### src/rtl/pe_out_fifo_pkg.sv
// pe_out_fifo_pkg: shared packet field sizes and offset helpers for the PE output stage.
package pe_out_fifo_pkg;
  localparam int X_SIZE_DEF  = 2;
  localparam int Y_SIZE_DEF  = 2;
  localparam int PCK_NUM_DEF = 5;
  localparam int ITER_DEF    = 32;
  localparam int DEPTH_DEF   = 4;
  function automatic int total_w(input int x, input int y, input int p, input int i);
    return x + y + p + 8 * i;
  endfunction
  function automatic int pkt_lsb(input int x, input int y);
    return x + y;
  endfunction
endpackage

### src/rtl/sync_fwft_fifo.sv
// sync_fwft_fifo: first-word-fall-through FIFO; head entry is visible on dout whenever not empty.
module sync_fwft_fifo #(
  parameter int W     = 8,
  parameter int DEPTH = 4,
  localparam int AW   = $clog2(DEPTH),
  localparam int CW   = AW + 1
) (
  input  logic          clk,
  input  logic          rst,
  input  logic          push,
  input  logic          pop,
  input  logic [W-1:0]  din,
  output logic [W-1:0]  dout,
  output logic          full,
  output logic          empty,
  output logic [CW-1:0] count
);
  logic [W-1:0] mem_q [DEPTH];
  logic [AW-1:0] wp_q, wp_d, rp_q, rp_d;
  logic [CW-1:0] cnt_q, cnt_d;
  logic wr, rd;
  // A push into a full FIFO is accepted only when the head leaves in the same cycle.
  always_comb begin
    rd    = pop && cnt_q != '0;
    wr    = push && (cnt_q != CW'(DEPTH) || rd);
    wp_d  = wr ? wp_q + AW'(1) : wp_q;
    rp_d  = rd ? rp_q + AW'(1) : rp_q;
    cnt_d = cnt_q + CW'(wr) - CW'(rd);
  end
  always_ff @(posedge clk) begin
    if (rst) begin
      wp_q  <= '0;
      rp_q  <= '0;
      cnt_q <= '0;
    end else begin
      wp_q  <= wp_d;
      rp_q  <= rp_d;
      cnt_q <= cnt_d;
    end
  end
  always_ff @(posedge clk) begin
    if (wr) mem_q[wp_q] <= din;
  end
  assign dout  = mem_q[rp_q];
  assign full  = cnt_q == CW'(DEPTH);
  assign empty = cnt_q == '0;
  assign count = cnt_q;
endmodule

### src/rtl/pe_out_fifo.sv
// pe_out_fifo: buffers PE result packets, stamps the return destination, flags drops and frame ends.
module pe_out_fifo
  import pe_out_fifo_pkg::*;
#(
  parameter int X_SIZE  = X_SIZE_DEF,
  parameter int Y_SIZE  = Y_SIZE_DEF,
  parameter int PCK_NUM = PCK_NUM_DEF,
  parameter int ITER    = ITER_DEF,
  parameter int DEPTH   = DEPTH_DEF,
  localparam int TOTAL_W = total_w(X_SIZE, Y_SIZE, PCK_NUM, ITER)
) (
  input  logic               clk,
  input  logic               rst,
  input  logic [TOTAL_W-1:0] i_data,
  input  logic               i_valid,
  output logic               o_ready,
  input  logic [X_SIZE-1:0]  i_dest_x,
  input  logic [Y_SIZE-1:0]  i_dest_y,
  output logic [TOTAL_W-1:0] o_data,
  output logic               o_valid,
  input  logic               i_ready,
  output logic               o_frame_done,
  output logic               o_overflow,
  output logic [PCK_NUM:0]   o_pkt_count
);
  localparam int PL = pkt_lsb(X_SIZE, Y_SIZE);
  localparam int CW = $clog2(DEPTH) + 1;
  logic full, empty, pop, push, drop;
  logic [CW-1:0] count;
  logic [TOTAL_W-1:0] entry;
  logic ovf_q, ovf_d, fd_q, fd_d;
  logic [PCK_NUM:0] pc_q, pc_d;
  logic unused_dest;
  // The PE zeroes its destination bits; they are replaced, so the incoming ones go unread.
  assign unused_dest = ^i_data[PL-1:0];
  sync_fwft_fifo #(.W(TOTAL_W), .DEPTH(DEPTH)) u_fifo (
    .clk  (clk),
    .rst  (rst),
    .push (push),
    .pop  (pop),
    .din  (entry),
    .dout (o_data),
    .full (full),
    .empty(empty),
    .count(count)
  );
  always_comb begin
    pop   = !empty && i_ready;
    push  = i_valid && (!full || pop);
    drop  = i_valid && count == CW'(DEPTH) && !pop;
    entry = {i_data[TOTAL_W-1:PL], i_dest_y, i_dest_x};
    ovf_d = ovf_q || drop;
    fd_d  = pop && &o_data[PL +: PCK_NUM];
    pc_d  = pc_q + (PCK_NUM+1)'(pop);
  end
  always_ff @(posedge clk) begin
    if (rst) begin
      ovf_q <= 1'b0;
      fd_q  <= 1'b0;
      pc_q  <= '0;
    end else begin
      ovf_q <= ovf_d;
      fd_q  <= fd_d;
      pc_q  <= pc_d;
    end
  end
  assign o_valid      = !empty;
  assign o_ready      = !full;
  assign o_overflow   = ovf_q;
  assign o_frame_done = fd_q;
  assign o_pkt_count  = pc_q;
endmodule

### config.mk
export PLATFORM = ihp-sg13g2
export DESIGN_NAME = pe_out_fifo
export DESIGN_NICKNAME = d
export VERILOG_FILES = /design/src/rtl/pe_out_fifo_pkg.sv /design/src/rtl/sync_fwft_fifo.sv /design/src/rtl/pe_out_fifo.sv
export SDC_FILE = /design/constraint.sdc
export NUM_CORES = 1
export LEC_CHECK = 0
export BUFFER_PORTS_ARGS = -buffer_cell sg13g2_buf_2
export CORE_ASPECT_RATIO = 0.5
export CORE_UTILIZATION = 30
export DETAILED_ROUTE_END_ITERATION = 16
export GPL_TIMING_DRIVEN = 0
export PLACE_DENSITY_LB_ADDON = 0.25
export SLEW_MARGIN = 5
export SYNTH_ARGS = -nofsm -noshare
export SYNTH_HDL_FRONTEND = slang
export SYNTH_SLANG_ARGS = --single-unit
### constraint.sdc
create_clock -name clk -period 2.6 [get_ports clk]
set_input_delay 0.52 -clock clk [delete_from_list [all_inputs] [get_ports clk]]
set_output_delay 0.52 -clock clk [all_outputs]
set_load 0.03 [all_outputs]
[Word-level counts from Yosys, hierarchy flattened]
Memory sizes are Yosys's and may differ from the RTL's. A register that Yosys moved wholly into a read port is not among the register bits.
Cells that the tools add are included.
Storage, ports and cells
  RAM bits: 1060
  memories: 1
  logic and storage cells: 34
  register bits: 15
  latch bits: 0
  ROM bits: 0
Cells by class
  $mul: 0
  eq/ne operators: 2
  mux-type cells: 4
  div/mod/pow operators: 0
  shift operators: 0
  add/sub/neg operators: 5
  $lt $le $gt $ge: 0
  reductions and logical operators: 16
  bitwise gates (word level): 0
Memories
  u_fifo.mem_q: depth 4, bits a word 265, read ports 1, clocked after Yosys merged registers in 1, write ports 1, line sync_fwft_fifo.sv:18  | logic [W-1:0] mem_q [DEPTH];
Operator list (count)
  $logic_and 1x1->1: 7
  $add 6x1->6: 1
  $reduce_and 5->1: 1
  $add 2x1->2 const B: 2
  $mux 2: 2
  $add 3x1->3: 1
  $eq 3x3->1 const B: 1
  $logic_not 1->1: 3
  $logic_not 3->1: 1
  $logic_or 1x1->1: 3
  $ne 3x3->1 const B: 1
  $reduce_bool 3->1: 1
  $sub 3x1->3: 1
  $mux 1: 2

[Logic depth before layout (Yosys ltp)]
Gate-level depths: netlist (run 1).
  depth after elaboration: 8
  depth in mapped cells: 9
  gate-level depth less buffers: 5

[Modules after synthesis]
From an unflattened synthesis (run 1), not the netlist that was laid out.
Second synthesis, totals
  cell total of the unflattened synthesis: 2676
  area total of the unflattened synthesis: 86822.7 µm²
Modules (own cells, without submodules)
  sync_fwft_fifo: area each 86058.8 µm², cells an instance 2629, times used 1, sequential area each 52369.0 µm²
  pe_out_fifo: area each 763.9 µm², cells an instance 47, times used 1, sequential area each 391.9 µm²

[Worst setup path after synthesis (run 1)]
No wires, ideal clock.
  path kind: register -> output
  from: reg (tool-made name)
  to: out o_data[100]
  path slack: 1.044 ns
  buffers on the path: 4
  cell stages (with the launch flop): 6
  data arrival time: 1.036 ns
  cell sequence: dfrbpq_1 buf_2 buf_2 buf_2 buf_4 mux4_1
RTL lines
  end: declaration: line pe_out_fifo.sv:19  | output logic [TOTAL_W-1:0] o_data,

==> flow_summary.yaml, run 1 <==
global_route:
  grt_usage: 0.0698
  grt_pass1_wl_um: 266000
  grt_remaining_overflow: 0
  grt_pass1_vias: 30103
  antenna_found_initial: 0
  grt_max_degree: 9
setup_path:
  crit_type: "reg -> out"
  crit_fanout: 8
  cp-start-kind: "flip-flop"
  arrival_ps: 1860
  end_kind: "output pin"
  rr_worst_depth: 11
  cp.required_ps: 2080
logic_synthesis:
  synth_top_area_cell: "dfrbpq_1"
  yosysSeqAreaShare: 0.596
  ys.flop_type: "dfrbpq_1"
  synthTopCellsByArea: "dfrbpq_1 60%, mux2_1 22%, mux4_1 11%"
  netlist_area_um2: 88600
  ys_types: 32
  yosys_warnings: 1
  ys_ff_latch: 1077
  syn_area_per_cell_um2: 33.1
  syn_inst: 2674
  synth_top_area_share: 0.596
finish:
  seq_area_um2: 52800
  nets: 4908
  utilization: 0.381
  layout_common_cells: "1077 x dfrbpq_1, 1077 x tiehi, 1061 x mux2_1"
  drive_gt1_frac: 0.206
  fillerInstances: 17082
  multi_input_area_um2: 30000
  syn_to_final_growth_pct: 26.1
  n_antenna_cell: 0
die:
  core_area_um2: 293000
  die_area_um2: 337000
  die_h_um: 419
  rows: 101
  die_width_um: 804
  nWellTaps: 0
  io_pins: 548
  start_util: 0.302
sta:
  setup_viol: 0
  drv_fanout: 0
  fin_tns_setup_ps: 0
  holdWs_ps: 285
  setup_ws_ps: 225
  fin_skew_ps: 13.1
  slew_headroom: 0.745
  rsz0062_at_grt: "false"
  tightest_slew_ps: 640
  post-route-period-util: 0.914
  max_freq_mhz: 421
  finalHoldViolCount: 0
  drv_slew: 0
  min_period_ps: 2380
detailed_routing:
  antenna_left: 0
  first_pass_iters: 4
  drc: 0
  dr_total_vias: 26749
  viasPerCell: 5.75
  routed_wl_um: 188000
  avgRoutedWirePerCell_um: 40.4
  drt_iter0_drc: 1052
place:
  place_hpwl_um: 143000
  gp_congestion: 0.460
  port-buffer-count: 540
  dpl_worst_slack_ps: -123
power:
  p_leak_nw: 12300
  p_int_w: 0.0435
  total_power_w: 0.0536
  p_per_area_nw_per_um2: 480
  p_sw_frac: 0.188
  pwr-share-seq: 0.554
  pwr-share-clk: 0.308
  switching_power_w: 0.0101
  ir_drop_mv: 8.77
  pwr-share-comb: 0.138
job:
  maxCapViolations: 0
clock_network:
  cts.sinks: 1077
  htreeDepth: 5
  ctsResizeCount: 71
  holdBufCountCts: 0
  postCtsSetupBuffers: 0
  cts_tree: "done"
  clk_pin_slew_worst_paths_ps: 30
  cts_root_buf: "buf_16"
  cts_buffers: 176
  clkLatencyLatePin_ps: 380
  clock_path_buffers: 4
outcome:
  status: "finished, final reports clean"
min_path:
  hp-class: "reg -> reg"
  hold-path-cell-count: 2
-- power by group through the flow --
stage / Clock, W / Combinational, W / Sequential, W
2_1_floorplan: 0 / 0.00544 / 0.0293
3_3_place_gp: 0 / 0.00724 / 0.0297
3_5_place_dp: 0 / 0.00743 / 0.0299
4_1_cts: 0.0168 / 0.00751 / 0.0297
5_1_grt: 0.0174 / 0.00795 / 0.0300
6_report: 0.0165 / 0.00739 / 0.0297
-- area by class of cell --
type / instances / area share
flip-flops and latches: 1077 / 0.472
multi-input cells: 1395 / 0.269
clock buffers: 198 / 0.0802
tie cells: 1077 / 0.0699
repair buffers: 707 / 0.0565
plain buffers: 193 / 0.0519
inverters: 8 / 0.000455
-- synthesized netlist by cell type, types with 3 or more instances --
library cell / count
nor4_1: 3
nand3_1: 5
buf_8: 27
a21oi_1: 5
dfrbpq_1: 1077
xor2_1: 6
nand2_1: 5
buf_4: 24
xnor2_1: 3
inv_1: 6
mux4_1: 265
nor2_1: 13
buf_16: 97
nor3_1: 6
nand4_1: 5
buf_2: 10
mux2_1: 1061
buf_1: 35
o21ai_1: 3
-- path summary, 6_finish.rpt --
path | from | end | slack [ps]
setup / recovery | flip-flop | o_data[32] | 220
hold / removal | o_overflow$_SDFF_PP0_ | o_overflow$_SDFF_PP0_ | 280
setup reg to reg | u_fifo.count[2]$_SDFF_PP0_ | u_fifo.mem_q[1][244]$_DFFE_PP_ | 300
hold reg to reg | o_overflow$_SDFF_PP0_ | o_overflow$_SDFF_PP0_ | 280
-- stage by stage --
stage          instance area (um2)  instances
6_report                    112000       4655
5_1_grt                     112000       4655
4_1_cts                     112000       4655
3_5_place_dp                103000       4457
3_3_place_gp                101000       4290
2_1_floorplan                96400       3750
-- cell families after synthesis --
kind of cell           count (synthesis)  share of synthesized area
multiplexers                        1326                      0.331
buffers and inverters                201                     0.0652
AND/OR/NAND/NOR                       49                    0.00522
other                                  1                  0.0000819
flip-flops                          1077                      0.596
XOR/XNOR                               9                    0.00147
AO/OA/AOI/OAI                         11                    0.00121
-- routing by layer --
metal	global-route usage	vias up	wire, um
Metal1	-	14081	-
Metal2	0.188	12547	115000
Metal3	0.0994	121	72000
Metal4	0.0000844	0	686
Metal5	0	-	0
-- registers in the layout, indices dropped and copies added, names as in the netlist, named ones only --
signal / flops
u_fifo.mem_q: 1060
u_fifo.rp_q: 2
o_pkt_count: 6
o_overflow: 1
u_fifo.count: 3
o_frame_done: 1
u_fifo.wp_q: 2
-- critical path, cell delays in order, from the launching register on --
cell	delay (ps)
dfrbpq_1	170
buf_2	80
buf_2	100
buf_4	170
buf_8	140
buf_4	120
buf_2	230
mux4_1	320
buf_2	140
Note: power is estimated with default switching activity, not from simulation.
==> run 2, diff against run 1 <==
Settings changed: CORE_UTILIZATION 30 to 45.
Clock period 2.6 ns to 3 ns, I/O delays scaled along.
==> flow_summary.yaml, run 2 (synthesis results as in run 1) <==
outcome:
  status: "finished with violations"
  violations: "max-fanout violations"
setup_path:
  timing.rr.end: "u_fifo.mem_q[2][253]$_DFFE_PP_"
  r2r_start: "u_fifo.count[2]$_SDFF_PP0_"
  cp.required_ps: 2400
  crit_fanout: 8
  crit_type: "reg -> out"
  end_kind: "output pin"
  cp-start-kind: "flip-flop"
  arrival_ps: 2100
  rr_worst_depth: 11
  r2r_slack_ps: 650
die:
  io_pins: 548
  nWellTaps: 0
  die_area_um2: 231000
  die_h_um: 349
  die_width_um: 663
  start_util: 0.456
  core_area_um2: 194000
  rows: 82
sta:
  min_period_ps: 2700
  slew_headroom: 0.753
  rsz0062_at_grt: "false"
  drv_fanout: 1
  finalHoldViolCount: 0
  setup_ws_ps: 304
  tightest_slew_ps: 619
  drv_slew: 0
  fin_tns_setup_ps: 0
  setup_viol: 0
  fin_skew_ps: 14.3
  max_freq_mhz: 371
  post-route-period-util: 0.899
clock_network:
  holdBufCountCts: 0
  cts_buffers: 184
  clock_path_buffers: 4
  htreeDepth: 5
  cts.sinks: 1077
  clk_pin_slew_worst_paths_ps: 20
  clkLatencyLatePin_ps: 420
  cts_tree: "done"
  cts_root_buf: "buf_16"
min_path:
  hold-path-endpoint: "o_overflow$_SDFF_PP0_"
  min-delay-start: "o_overflow$_SDFF_PP0_"
  hp-class: "reg -> reg"
  hold-path-cell-count: 2
power:
  pwr-share-seq: 0.561
  p_int_w: 0.0374
  ir_drop_mv: 5.31
  p_sw_frac: 0.186
  pwr-share-clk: 0.301
  switching_power_w: 0.00852
  p_per_area_nw_per_um2: 413
  pwr-share-comb: 0.138
  total_power_w: 0.0459
  p_leak_nw: 6190
finish:
  layout_common_cells: "1077 x dfrbpq_1, 1077 x tiehi, 1061 x mux2_1"
  syn_to_final_growth_pct: 25.6
  fillerInstances: 9203
  regMostFlops: "u_fifo.mem_q"
  nets: 4916
  drive_gt1_frac: 0.199
  largest_register_ffs: 1060
  n_antenna_cell: 0
  layoutNonFillerInstCount: 4649
place:
  place_hpwl_um: 132000
  gp_congestion: 0.483
  placedCellCount: 4457
  port-buffer-count: 540
  dpl_worst_slack_ps: 259
global_route:
  grt_usage: 0.0950
  grt_pass1_wl_um: 251000
  grt_remaining_overflow: 0
  antenna_found_initial: 0
  grt_max_degree: 17
  grt_pass1_vias: 30069
detailed_routing:
  drc: 0
  drt_iter0_drc: 1179
  viasPerCell: 5.83
  routed_wl_um: 174000
  wl_metal3_um: 65400
  first_pass_iters: 4
  antenna_left: 0
  wl_metal2_um: 106000
  dr_total_vias: 27094
  route.metal4.wl_um: 2460
  avgRoutedWirePerCell_um: 37.5
job:
  maxCapViolations: 0
-- run 2: how the worst max path moves through the flow --
stage / slack (ps) / from / cells past startpoint / end
3_5_place_dp: 260 / flip-flop / 8 / o_data[171]
3_3_place_gp: 690 / flip-flop / 5 / o_data[171]
5_1_grt: 7 / flip-flop / 7 / o_data[71]
6_report: 300 / flip-flop / 7 / o_data[71]
4_1_cts: 0.7 / flip-flop / 8 / o_data[171]
2_1_floorplan: 1360 / flip-flop / 5 / o_data[100]
-- run 2: final cells by class --
cell class              count  area [um2]  share of cell area
plain buffers             193        5760              0.0517
clock buffers             192        8690              0.0781
inverters                   8        50.8            0.000457
multi-input cells        1395       30000               0.270
flip-flops and latches   1077       52800               0.474
tie cells                1077        7820              0.0702
repair buffers            707        6160              0.0553
-- run 2: timing repair --
| action | CTS | global route |
|---|---|---|
| setup endpoints to repair | 192 | 79 |
| cloned | 0 | 0 |
| gates resized for setup | 30 | 3 |
| setup buffers | 0 | 0 |
-- run 2: power groups by stage --
stage | sequential, W | combinational [W] | clock (W)
2_1_floorplan | 0.0254 | 0.00471 | 0
6_report | 0.0258 | 0.00634 | 0.0138
3_5_place_dp | 0.0259 | 0.00635 | 0
4_1_cts | 0.0258 | 0.00642 | 0.0140
5_1_grt | 0.0260 | 0.00678 | 0.0145
3_3_place_gp | 0.0257 | 0.00617 | 0
-- run 2: worst max-delay path, stage by stage (launching register included) --
cell,delay [ps]
dfrbpq_1,170
buf_2,90
buf_1,250
buf_2,290
buf_1,180
buf_1,320
mux4_1,250
buf_2,130
-- run 2: through the flow --
step / hold WS [ps] / util / cell area, um2
after floorplan: 299 / - / 96400
after global placement: 280 / 0.521 / 101000
after detailed placement: 280 / 0.528 / 103000
after CTS: 258 / 0.573 / 111000
after global routing: 255 / 0.573 / 111000
final: 285 / 0.573 / 111000
-- run 2: per-layer routing --
layer | GRT usage | part of all wire
Metal5 | 0 | 0
Metal4 | 0.00145 | 0.014
Metal3 | 0.132 | 0.38
Metal2 | 0.260 | 0.61
